[config.mk]
export PLATFORM = asap7
export DESIGN_NAME = pipe_stage_skid
export DESIGN_NICKNAME = d
export VERILOG_FILES = /design/src/rtl/pipe_stage_skid.sv
export SDC_FILE = /design/constraint.sdc
export NUM_CORES = 1
export LEC_CHECK = 0
export ABC_CLOCK_PERIOD_IN_PS = 631
export BUFFER_PORTS_ARGS = -buffer_cell BUFx4_ASAP7_75t_R
export CORE_ASPECT_RATIO = 0.7
export CORE_MARGIN = 3
export CORE_UTILIZATION = 57
export CORNER = WC
export CTS_CLUSTER_DIAMETER = 15
export DETAILED_ROUTE_END_ITERATION = 16
export PLACE_DENSITY = 0.89
export SYNTH_ARGS = -nofsm -noshare
export SYNTH_HDL_FRONTEND = slang
export SYNTH_SLANG_ARGS = --single-unit
[constraint.sdc]
# times in ps, capacitances in fF
create_clock -name clk -period 631 [get_ports clk]
set_input_delay 31.55 -clock clk [delete_from_list [all_inputs] [get_ports clk]]
set_output_delay 31.55 -clock clk [all_outputs]
set_load 1 [all_outputs]
[src/rtl/pipe_stage_skid.sv]
// Pipeline stage register with a 2-entry skid buffer, synchronous flush and a saturating
// stall-cycle counter. Registers in_ready so there is no combinational path from out_ready.
module pipe_stage_skid #(
    parameter int unsigned          DATA_W      = 32,
    parameter int unsigned          CTRL_W      = 18,
    parameter logic [CTRL_W-1:0]    BUBBLE_CTRL = '0
) (
    input  logic              clk,
    input  logic              clr,
    input  logic              flush,
    input  logic              stat_clr,
    input  logic              in_valid,
    output logic              in_ready,
    input  logic [31:0]       in_pc,
    input  logic [DATA_W-1:0] in_data,
    input  logic [CTRL_W-1:0] in_ctrl,
    output logic              out_valid,
    input  logic              out_ready,
    output logic [31:0]       out_pc,
    output logic [DATA_W-1:0] out_data,
    output logic [CTRL_W-1:0] out_ctrl,
    output logic              skid_full,
    output logic [15:0]       stall_cycles
);

    typedef enum logic [1:0] {
        EMPTY = 2'd0,
        BUSY  = 2'd1,
        FULL  = 2'd2
    } state_t;

    state_t              state;
    logic                in_ready_q;
    logic                out_valid_q;
    logic [31:0]         main_pc,   skid_pc;
    logic [DATA_W-1:0]   main_data, skid_data;
    logic [CTRL_W-1:0]   main_ctrl, skid_ctrl;
    logic [15:0]         stall_q;

    logic accept;
    logic fire;

    always_comb begin
        accept = in_valid & in_ready_q;
        fire   = out_valid_q & out_ready;
    end

    always_ff @(posedge clk or negedge clr) begin
        if (!clr) begin
            state       <= EMPTY;
            in_ready_q  <= 1'b1;
            out_valid_q <= 1'b0;
            main_pc     <= '0;
            main_data   <= '0;
            main_ctrl   <= BUBBLE_CTRL;
            skid_pc     <= '0;
            skid_data   <= '0;
            skid_ctrl   <= BUBBLE_CTRL;
            stall_q     <= '0;
        end else begin
            if (stat_clr)
                stall_q <= '0;
            else if (out_valid_q && !out_ready && stall_q != 16'hFFFF)
                stall_q <= stall_q + 16'd1;

            if (flush) begin
                state       <= EMPTY;
                in_ready_q  <= 1'b1;
                out_valid_q <= 1'b0;
                main_pc     <= '0;
                main_data   <= '0;
                main_ctrl   <= BUBBLE_CTRL;
            end else begin
                case (state)
                    EMPTY: begin
                        if (accept) begin
                            main_pc     <= in_pc;
                            main_data   <= in_data;
                            main_ctrl   <= in_ctrl;
                            out_valid_q <= 1'b1;
                            state       <= BUSY;
                        end
                    end
                    BUSY: begin
                        if (accept && fire) begin
                            main_pc   <= in_pc;
                            main_data <= in_data;
                            main_ctrl <= in_ctrl;
                        end else if (accept) begin
                            // Downstream stalled: the one extra entry in flight lands in skid.
                            skid_pc    <= in_pc;
                            skid_data  <= in_data;
                            skid_ctrl  <= in_ctrl;
                            in_ready_q <= 1'b0;
                            state      <= FULL;
                        end else if (fire) begin
                            out_valid_q <= 1'b0;
                            state       <= EMPTY;
                        end
                    end
                    FULL: begin
                        if (fire) begin
                            main_pc    <= skid_pc;
                            main_data  <= skid_data;
                            main_ctrl  <= skid_ctrl;
                            in_ready_q <= 1'b1;
                            state      <= BUSY;
                        end
                    end
                    default: begin
                        state       <= EMPTY;
                        in_ready_q  <= 1'b1;
                        out_valid_q <= 1'b0;
                    end
                endcase
            end
        end
    end

    always_comb begin
        in_ready     = in_ready_q;
        skid_full    = ~in_ready_q;
        out_valid    = out_valid_q;
        out_pc       = main_pc;
        out_data     = main_data;
        out_ctrl     = out_valid_q ? main_ctrl : BUBBLE_CTRL;
        stall_cycles = stall_q;
    end

endmodule

==> results.txt, run 1 <==
- Relative slew slack: 9.81%
- Number of gates on the worst path with buffers counted: 6
- Entering global routing, the biggest net connects 81 pins.
- Number of warnings printed during yosys synthesis: 1
* Final antenna-violating net count: 0
* Status: finished clean
- Dominant delay contributor by cell family on the critical path: compound AO/OA/AOI/OAI gates
* Count of endpoints failing setup in the final report: 0
* Width of the die: between 20 and 25 um
* Clock-pin slew on the worst setup and hold paths: between 20 and 30 ps
- Global routing finished with a remaining overflow of 0.
- For the pin with the worst max-slew slack, the measured transition is 289 ps.
- Number of sinks handled by clock tree synthesis: ~180
- Total standard cell area after synthesis: between 100 and 150 um^2
- Share of the synthesized area in the top cell type: 51.2%
- Detailed placement ended at an HPWL of 2280 um.
- The slowest stage of the critical path belongs to the cell DFFASRHQNx1_ASAP7_75t_R.
- Insertion delay of the later-clocked pin in the worst-skew pair: between 100 and 150 ps
- Routed WL: 3800 um
* Endpoints failing hold: 0
* Detailed-route via count: approximately 11000
- M2 wire length: 1100 um
* Site row count: 47
- Averaged over all synthesized cells, the footprint is approximately 0.14 um^2.
- In this run the critical register-to-register path is captured at main_ctrl[6].
- The clock passes through at most 2 buffers.
- Most used flip-flop cell after synthesis: DFFASRHQNx1_ASAP7_75t_R
- Part of the power in registers: between 40% and 50%
- Total Power Consumption: 910 uW
- TritonCTS built the clock tree.
- M4 wirelength from detailed routing: about 590 um
* RSZ-0062 raised after global routing: false
- M3 WL post-DR: approximately 1900 um
* Number of buffer cells added on primary ports: roughly 190
- For this design the static power due to leakage is between 2000 and 2500 nW.
* Diode insertion count for antenna repair: 0
- In this run, CTS created clock tree buffers numbering 17.
- The smallest clock period supported by the final layout is computed as 549 ps.
* Instance count along the most critical hold path: 4
* Power density over cell area: 4900 mW/mm^2
* Chip height: about 19 um
- For this run, the detailed router's first-pass iteration total came to 4.
* Data required, critical path: a little over 700 ps
* Async S/R FF share, synth: 100%
* Critical Path AT: between 600 and 700 ps
- Max-cap violations in this run came to 0.
- Cells with a size suffix above 1 make up 44.3% of the layout.
- Path class of the lowest-slack min-delay path: in -> reg
- STA classifies the critical path endpoint as a flip-flop.
- After synthesis, flip-flops and latches occupy 51.2% of the total area.
- The cell count after synthesis came out at approximately 960.
- Setup TNS Final: 0 ps
- Compared with the post-synthesis result, the final layout area differs by 36.3%.
- Measured on the finished design, the core utilization comes to about four fifths.
- Remaining DRCs: 0
- Internal portion of total power: ~620 uW
- Worst setup path class: reg -> reg
- Number of global-route vias before repair: about 10000
- CP peak stage delay: approximately 120 ps
- After synthesis, the cell types taking the most area are DFFASRHQNx1_ASAP7_75t_R (51%), NOR2x1_ASAP7_75t_R (12%), AO21x1_ASAP7_75t_R (11%).
- Top-Level Pins: between 150 and 200
* Net count of the finished layout: roughly 1600
- Yosys cell types: 28
- The floorplan step defined a die boundary enclosing between 400 and 500 um^2.
- Following the worst setup path forward leads to its endpoint at main_ctrl[6].
* Worst-path cell chain: INVx1 -> AND3x1 -> AO221x2 -> BUFx6f -> OA211x2 -> AO21x1
- Switching component of the power: a little under 300 uW
* Area inside the core boundary: around 230 um^2
* Worst R2R Start: in_ready
* Worst vdd ir: around 2.2 mV
- Synthesis inferred about 180 register bits.
- By instance count, the leading cell after synthesis is NOR2x1_ASAP7_75t_R.
- Using the TritonRoute via totals, the vias-per-cell ratio works out to 6.92.
- For this run, the total global-route usage over all layers was measured as a little under a tenth.
- For this run, the top clock speed supported by timing is roughly 1800 MHz.
- By count the netlist is led by NOR2x1_ASAP7_75t_R (185), DFFASRHQNx1_ASAP7_75t_R (184), AO21x1_ASAP7_75t_R (171).
* Buffer type at the clock tree root: BUFx4_ASAP7_75t_R
* Mean routed wirelength per cell: ~2.3 um
- The first global-routing pass estimated 5710 um of wire.
- Depth of the CTS H-tree: 4
* Total count of max-transition violations in the final report: 0
- Register-to-register path setup slack: just over 80 ps
- Launching instance or port of the critical path: in_ready
- The first routing iteration left 402 violations.
- Clock Skews: roughly 9.4 ps
* Final GP Congestion: ~0.57
- Share of total power in combinational logic: about a third
- Buffers & Inverters on Critical Path: 2
- Top cell type by total area after synthesis: DFFASRHQNx1_ASAP7_75t_R
- Tcrit/Tclk final: 87.0%
- Measured in cells, the most critical reg-to-reg path has a length of 6.
* Clock share of power: about a quarter
* Crit start category: flip-flop
- The initial utilization of the core area, before any placement, comes to between 50% and 60%.
- Sw Ratio: a little under a third
* Critical path peak fanout: 67
==> registers in the layout (all words and copies together), names as in the netlist <==
| register | flops |
|---|---|
| in_ready | 1 |
| main_ctrl | 18 |
| out_data | 32 |
| out_pc | 32 |
| out_valid | 1 |
| skid_ctrl | 18 |
| skid_data | 32 |
| skid_pc | 32 |
| stall_cycles | 16 |
| state | 2 |
==> per-layer routing <==
| metal | share of wire [%] | track usage [%] |
|---|---|---|
| M4 | 16 | 4.47 |
| M5 | 4.6 | 2.94 |
| M3 | 51 | 19.6 |
| M7 | 0 | 0 |
| M6 | 0 | 0 |
| M2 | 29 | 19.6 |
==> cells by family (layout without fill, tap and decap cells) <==
kind of cell / after synthesis / in the layout / share of synthesized area (%)
AO/OA/AOI/OAI: 282 / 282 / 20.9
XOR/XNOR: 2 / 2 / 0.235
other: 1 / 184 / 0.0321
flip-flops: 184 / 184 / 51.2
buffers and inverters: 183 / 597 / 7.82
AND/OR/NAND/NOR: 303 / 303 / 19.8
==> worst min path at each step <==
stage,end,startpoint
detailed placement,stall_cycles[15],stat_clr
CTS,skid_pc[25],in_pc[25]
floorplan,in_ready,clr
global route,skid_ctrl[6],in_ctrl[6]
global placement,stall_cycles[15],stat_clr
finish,skid_ctrl[8],in_ctrl[8]
==> worst min-delay path: stages <==
cell                delay (ps)
BUFx2_ASAP7_75t_R           23
BUFx4_ASAP7_75t_R           38
BUFx2_ASAP7_75t_R           30
AO21x1_ASAP7_75t_R          34
==> timing repair <==
item                                   in CTS  in global routing
setup buffers                               0                  0
hold buffers                              239                 17
endpoints found under the hold margin     167                 20
==> final cells by class <==
cell class              instances  area, um^2
clock buffers                  20        3.92
repair buffers                458        39.5
clock inverters                12        1.31
inverters                     107        4.69
fillers                       887        47.9
multi-input cells             587        55.8
tie cells                     184        8.05
well taps                      94        2.74
flip-flops and latches        184        69.8
==> stage by stage <==
stage | cells | cell area (um^2) | hold slack [ps] | setup slack, ps
floorplan | 1138 | 144 | -11.3 | 127
global placement | 1358 | 162 | 58.7 | 120
detailed placement | 1358 | 162 | 60.5 | 106
CTS | 1629 | 185 | 0.0941 | 100
global route | 1646 | 186 | 0.236 | 74.0
finish | 1646 | 186 | 9.81 | 82.1
==> power by group through the flow <==
stage / Clock (mW) / Sequential (mW) / Combinational, mW
floorplan: 0 / 0.386 / 0.174
global placement: 0 / 0.389 / 0.230
detailed placement: 0 / 0.391 / 0.234
CTS: 0.215 / 0.387 / 0.296
global route: 0.223 / 0.392 / 0.319
finish: 0.215 / 0.389 / 0.306
==> placed cells by master (no fill, tap or decap), types with 3 or more instances in the layout <==
cell / instances
OR5x1_ASAP7_75t_R: 3
BUFx2_ASAP7_75t_R: 260
AO31x2_ASAP7_75t_R: 4
INVx5_ASAP7_75t_R: 4
AO21x1_ASAP7_75t_R: 171
BUFx3_ASAP7_75t_R: 3
BUFx8_ASAP7_75t_R: 4
OA21x2_ASAP7_75t_R: 3
AND2x2_ASAP7_75t_R: 88
AND3x1_ASAP7_75t_R: 4
OR3x1_ASAP7_75t_R: 7
BUFx10_ASAP7_75t_R: 17
DFFASRHQNx1_ASAP7_75t_R: 184
OA211x2_ASAP7_75t_R: 90
BUFx4_ASAP7_75t_R: 188
NOR2x1_ASAP7_75t_R: 185
INVx1_ASAP7_75t_R: 106
OR4x1_ASAP7_75t_R: 3
BUFx6f_ASAP7_75t_R: 4
TIEHIx1_ASAP7_75t_R: 184
OR4x2_ASAP7_75t_R: 4
INVx4_ASAP7_75t_R: 5
OAI21x1_ASAP7_75t_R: 9
No activity file was read; power rests on OpenSTA's default activity.
==> run 2: changes to the inputs <==
Settings changed: ABC_CLOCK_PERIOD_IN_PS 631 to 640, CORE_UTILIZATION 57 to 61, CTS_CLUSTER_SIZE set to 16, PLACE_DENSITY 0.89 to 0.94.
Clock period 631 ps to 640 ps, I/O delays scaled along.
==> run 2 against run 1 <==
Effect of this change: the flow now finishes with violations (negative hold slack); cell area up 0.18%; clock skew up 0.38 ps; clock power about the same; sequential cell count unchanged; routed wire length up 11%; combinational power down 4%; power down 1.5%; die area down 4.7%; cell count about the same; first-iteration DRC count down 9.0%; register-to-register slack worse by 6 ps.
==> results.txt, run 2 (synthesis results as in run 1) <==
* Status: complete, but fails checks
- Failing checks: negative hold slack
* Placed wire-length estimate: ~2300 um
- The routed layout has around 12000 vias.
- Pin placement for this block handled 189 I/O pins.
- For this run the aggregate overflow at the end of global routing stands at 0.
- Cells with a size suffix above 1 make up between 40% and 50% of the layout.
- The multi-input combinational cells in the finished layout cover a total of 55.8 um^2.
- Drt via density: 7.22
- GRT Util Overall: 10.5%
- Most frequent cells in the layout: BUFx2_ASAP7_75t_R (263), BUFx4_ASAP7_75t_R (188), NOR2x1_ASAP7_75t_R (185), DFFASRHQNx1_ASAP7_75t_R (184), TIEHIx1_ASAP7_75t_R (184)
* Data required, critical path: 736 ps
- The via count of the first global-routing pass was about 11000.
* Number of inserted filler cells in the final layout: 707
- Clock Skews: 9.80 ps
- Critical path capture point type: flip-flop
- With fillers left out, the area of the finished cells amounts to ~190 um^2.
- Largest net degree at the start of global routing: 92
* Max Cap Viol: 0
* Power density over cell area: approximately 4800 mW/mm^2
* Final antenna-violating net count: 0
- The clock passes through at most 2 buffers.
- In this run the post-CTS setup repair buffer count came out at 0.
* Critical path peak fanout: 17
* Area inside the core boundary: approximately 220 um^2
- The initial utilization of the core area, before any placement, comes to around 63%.
* Number of sinks handled by clock tree synthesis: 184
* Setup TNS Final: 0 ps
- The count of final max-slew check failures is 0.
- The min-delay analysis places its worst path in the category in -> async.
- Insertion delay of the later-clocked pin in the worst-skew pair: about 130 ps
* Final GP Congestion: roughly 0.56
- Chip height: roughly 19 um
- Input and output buffers added on the ports amount to about 190.
- The die covers approximately 440 um^2.
- Setup violations remaining at the end of the flow were counted as 0.
- For this run, the top clock speed supported by timing is around 1800 MHz.
- Width of the die: approximately 24 um
* Site row count: between 40 and 50
- In the finished design, the share of the clock period the worst path needs comes to about nine tenths.
- The first global-routing pass estimated slightly below 6000 um of wire.
- Detailed-routing iteration count for the pre-antenna-repair pass: 4
* Buffer type at the clock tree root: BUFx4_ASAP7_75t_R
- After detailed routing, the average wire length per cell comes to 2.57 um.
- Endpoints failing hold: 6
- At the placement stage, the worst setup path has a slack of around 84 ps.
- RSZ-0062 raised after global routing: false
- Crit start category: flip-flop
- Area after detailed placement: around 160 um^2
- Depth of the CTS H-tree: 4
- Number of buffers added to fix hold violations after cts: 218
* TritonCTS Buffers: 17
- Time the worst path needs with I/O delays and setup: about 560 ps
- Diode insertion count for antenna repair: 0
- Slew at the pin closest to its max-slew limit: between 200 and 300 ps
- Most frequent standard cell in the layout excluding fill and tap cells: BUFx2_ASAP7_75t_R
- TritonCTS built the clock tree.
- Final critical-path setup slack: between 70 and 80 ps
- Worst hold margin: -6.86 ps
* Worst vdd ir: 2.02 mV
- In the final design database the tool counted roughly 1600 nets.
* Remaining DRCs: 0
* Relative slew slack: between 8 and 9%
- Clock-pin slew on the worst setup and hold paths: between 30 and 40 ps
- Leakage power of the design: about 2000 nW
- Area growth from synthesis to layout: 36.6%
* Routed WL: approximately 4200 um
* Storage cell area: roughly 70 um^2
- The setup path with the least slack is of type reg -> reg.
- The first routing iteration left between 300 and 400 violations.
* Critical Path AT: about 660 ps
-- run 2: changes by cell type in the layout (fill, tap and decap cells not counted), sizes merged --
| cell | previous run | this run |
|---|---|---|
| INV | 118 | 117 |
| BUF | 478 | 481 |
| CKINVDC | 1 | 2 |
-- run 2: stage by stage --
step                power, mW  hold slack, ps  util (%)  cells
CTS                     0.871           0.214      84.8   1611
floorplan               0.552           -10.8         -   1138
global placement        0.611            58.1      74.9   1361
finish                  0.896           -6.86      85.9   1645
global route            0.916          -0.371      85.9   1645
detailed placement      0.617            58.6      74.9   1361
-- run 2: worst max-delay path, cell delays in order (launching register included) --
cell and delay [ps]:
DFFASRHQNx1_ASAP7_75t_R 116, OR4x2_ASAP7_75t_R 88, OR5x1_ASAP7_75t_R 115, OAI21x1_ASAP7_75t_R 110
OR4x2_ASAP7_75t_R 65, AND3x1_ASAP7_75t_R 37
-- run 2: layer usage --
metal	up-vias	routed length [um]	global-route usage, %
M4	192	763	5.18
M3	1356	2130	21.7
M1	4105	-	-
M7	-	0	0
M6	0	0	0
M5	0	261	4.20
M2	6216	1080	20.3
-- run 2: report_power, final --
part | total, mW | internal, mW | switching (mW) | leakage (nW)
Combinational | 0.294 | 0.167 | 0.125 | 1500
Clock | 0.214 | 0.103 | 0.111 | 98.6
Sequential | 0.388 | 0.325 | 0.0621 | 408
Total | 0.896 | 0.596 | 0.298 | 2010
-- run 2: layout make-up --
| cell class | instances | area share, % |
|---|---|---|
| tap | 90 | 1.41 |
| sequential | 184 | 37.5 |
| timing repair buffer | 461 | 21.3 |
| multi-input combinational | 587 | 30.0 |
| tie | 184 | 4.32 |
| clock buffer | 20 | 1.98 |
| inverter | 107 | 2.52 |
| clock inverter | 12 | 0.956 |
-- run 2: worst paths after layout --
path                                      start                to  slack (ps)  depth (start not counted)
worst max-delay path            stall_cycles[0]  stall_cycles[12]          76                          5
worst min-delay path                        clr   stall_cycles[9]          -7                          4
worst max register to register  stall_cycles[0]  stall_cycles[12]          76                          5
worst min register to register     out_data[11]      out_data[11]         102                          2
max in group asynchronous                   clr          in_ready         489                          4
min in group clk                     in_ctrl[7]      skid_ctrl[7]           5                          4
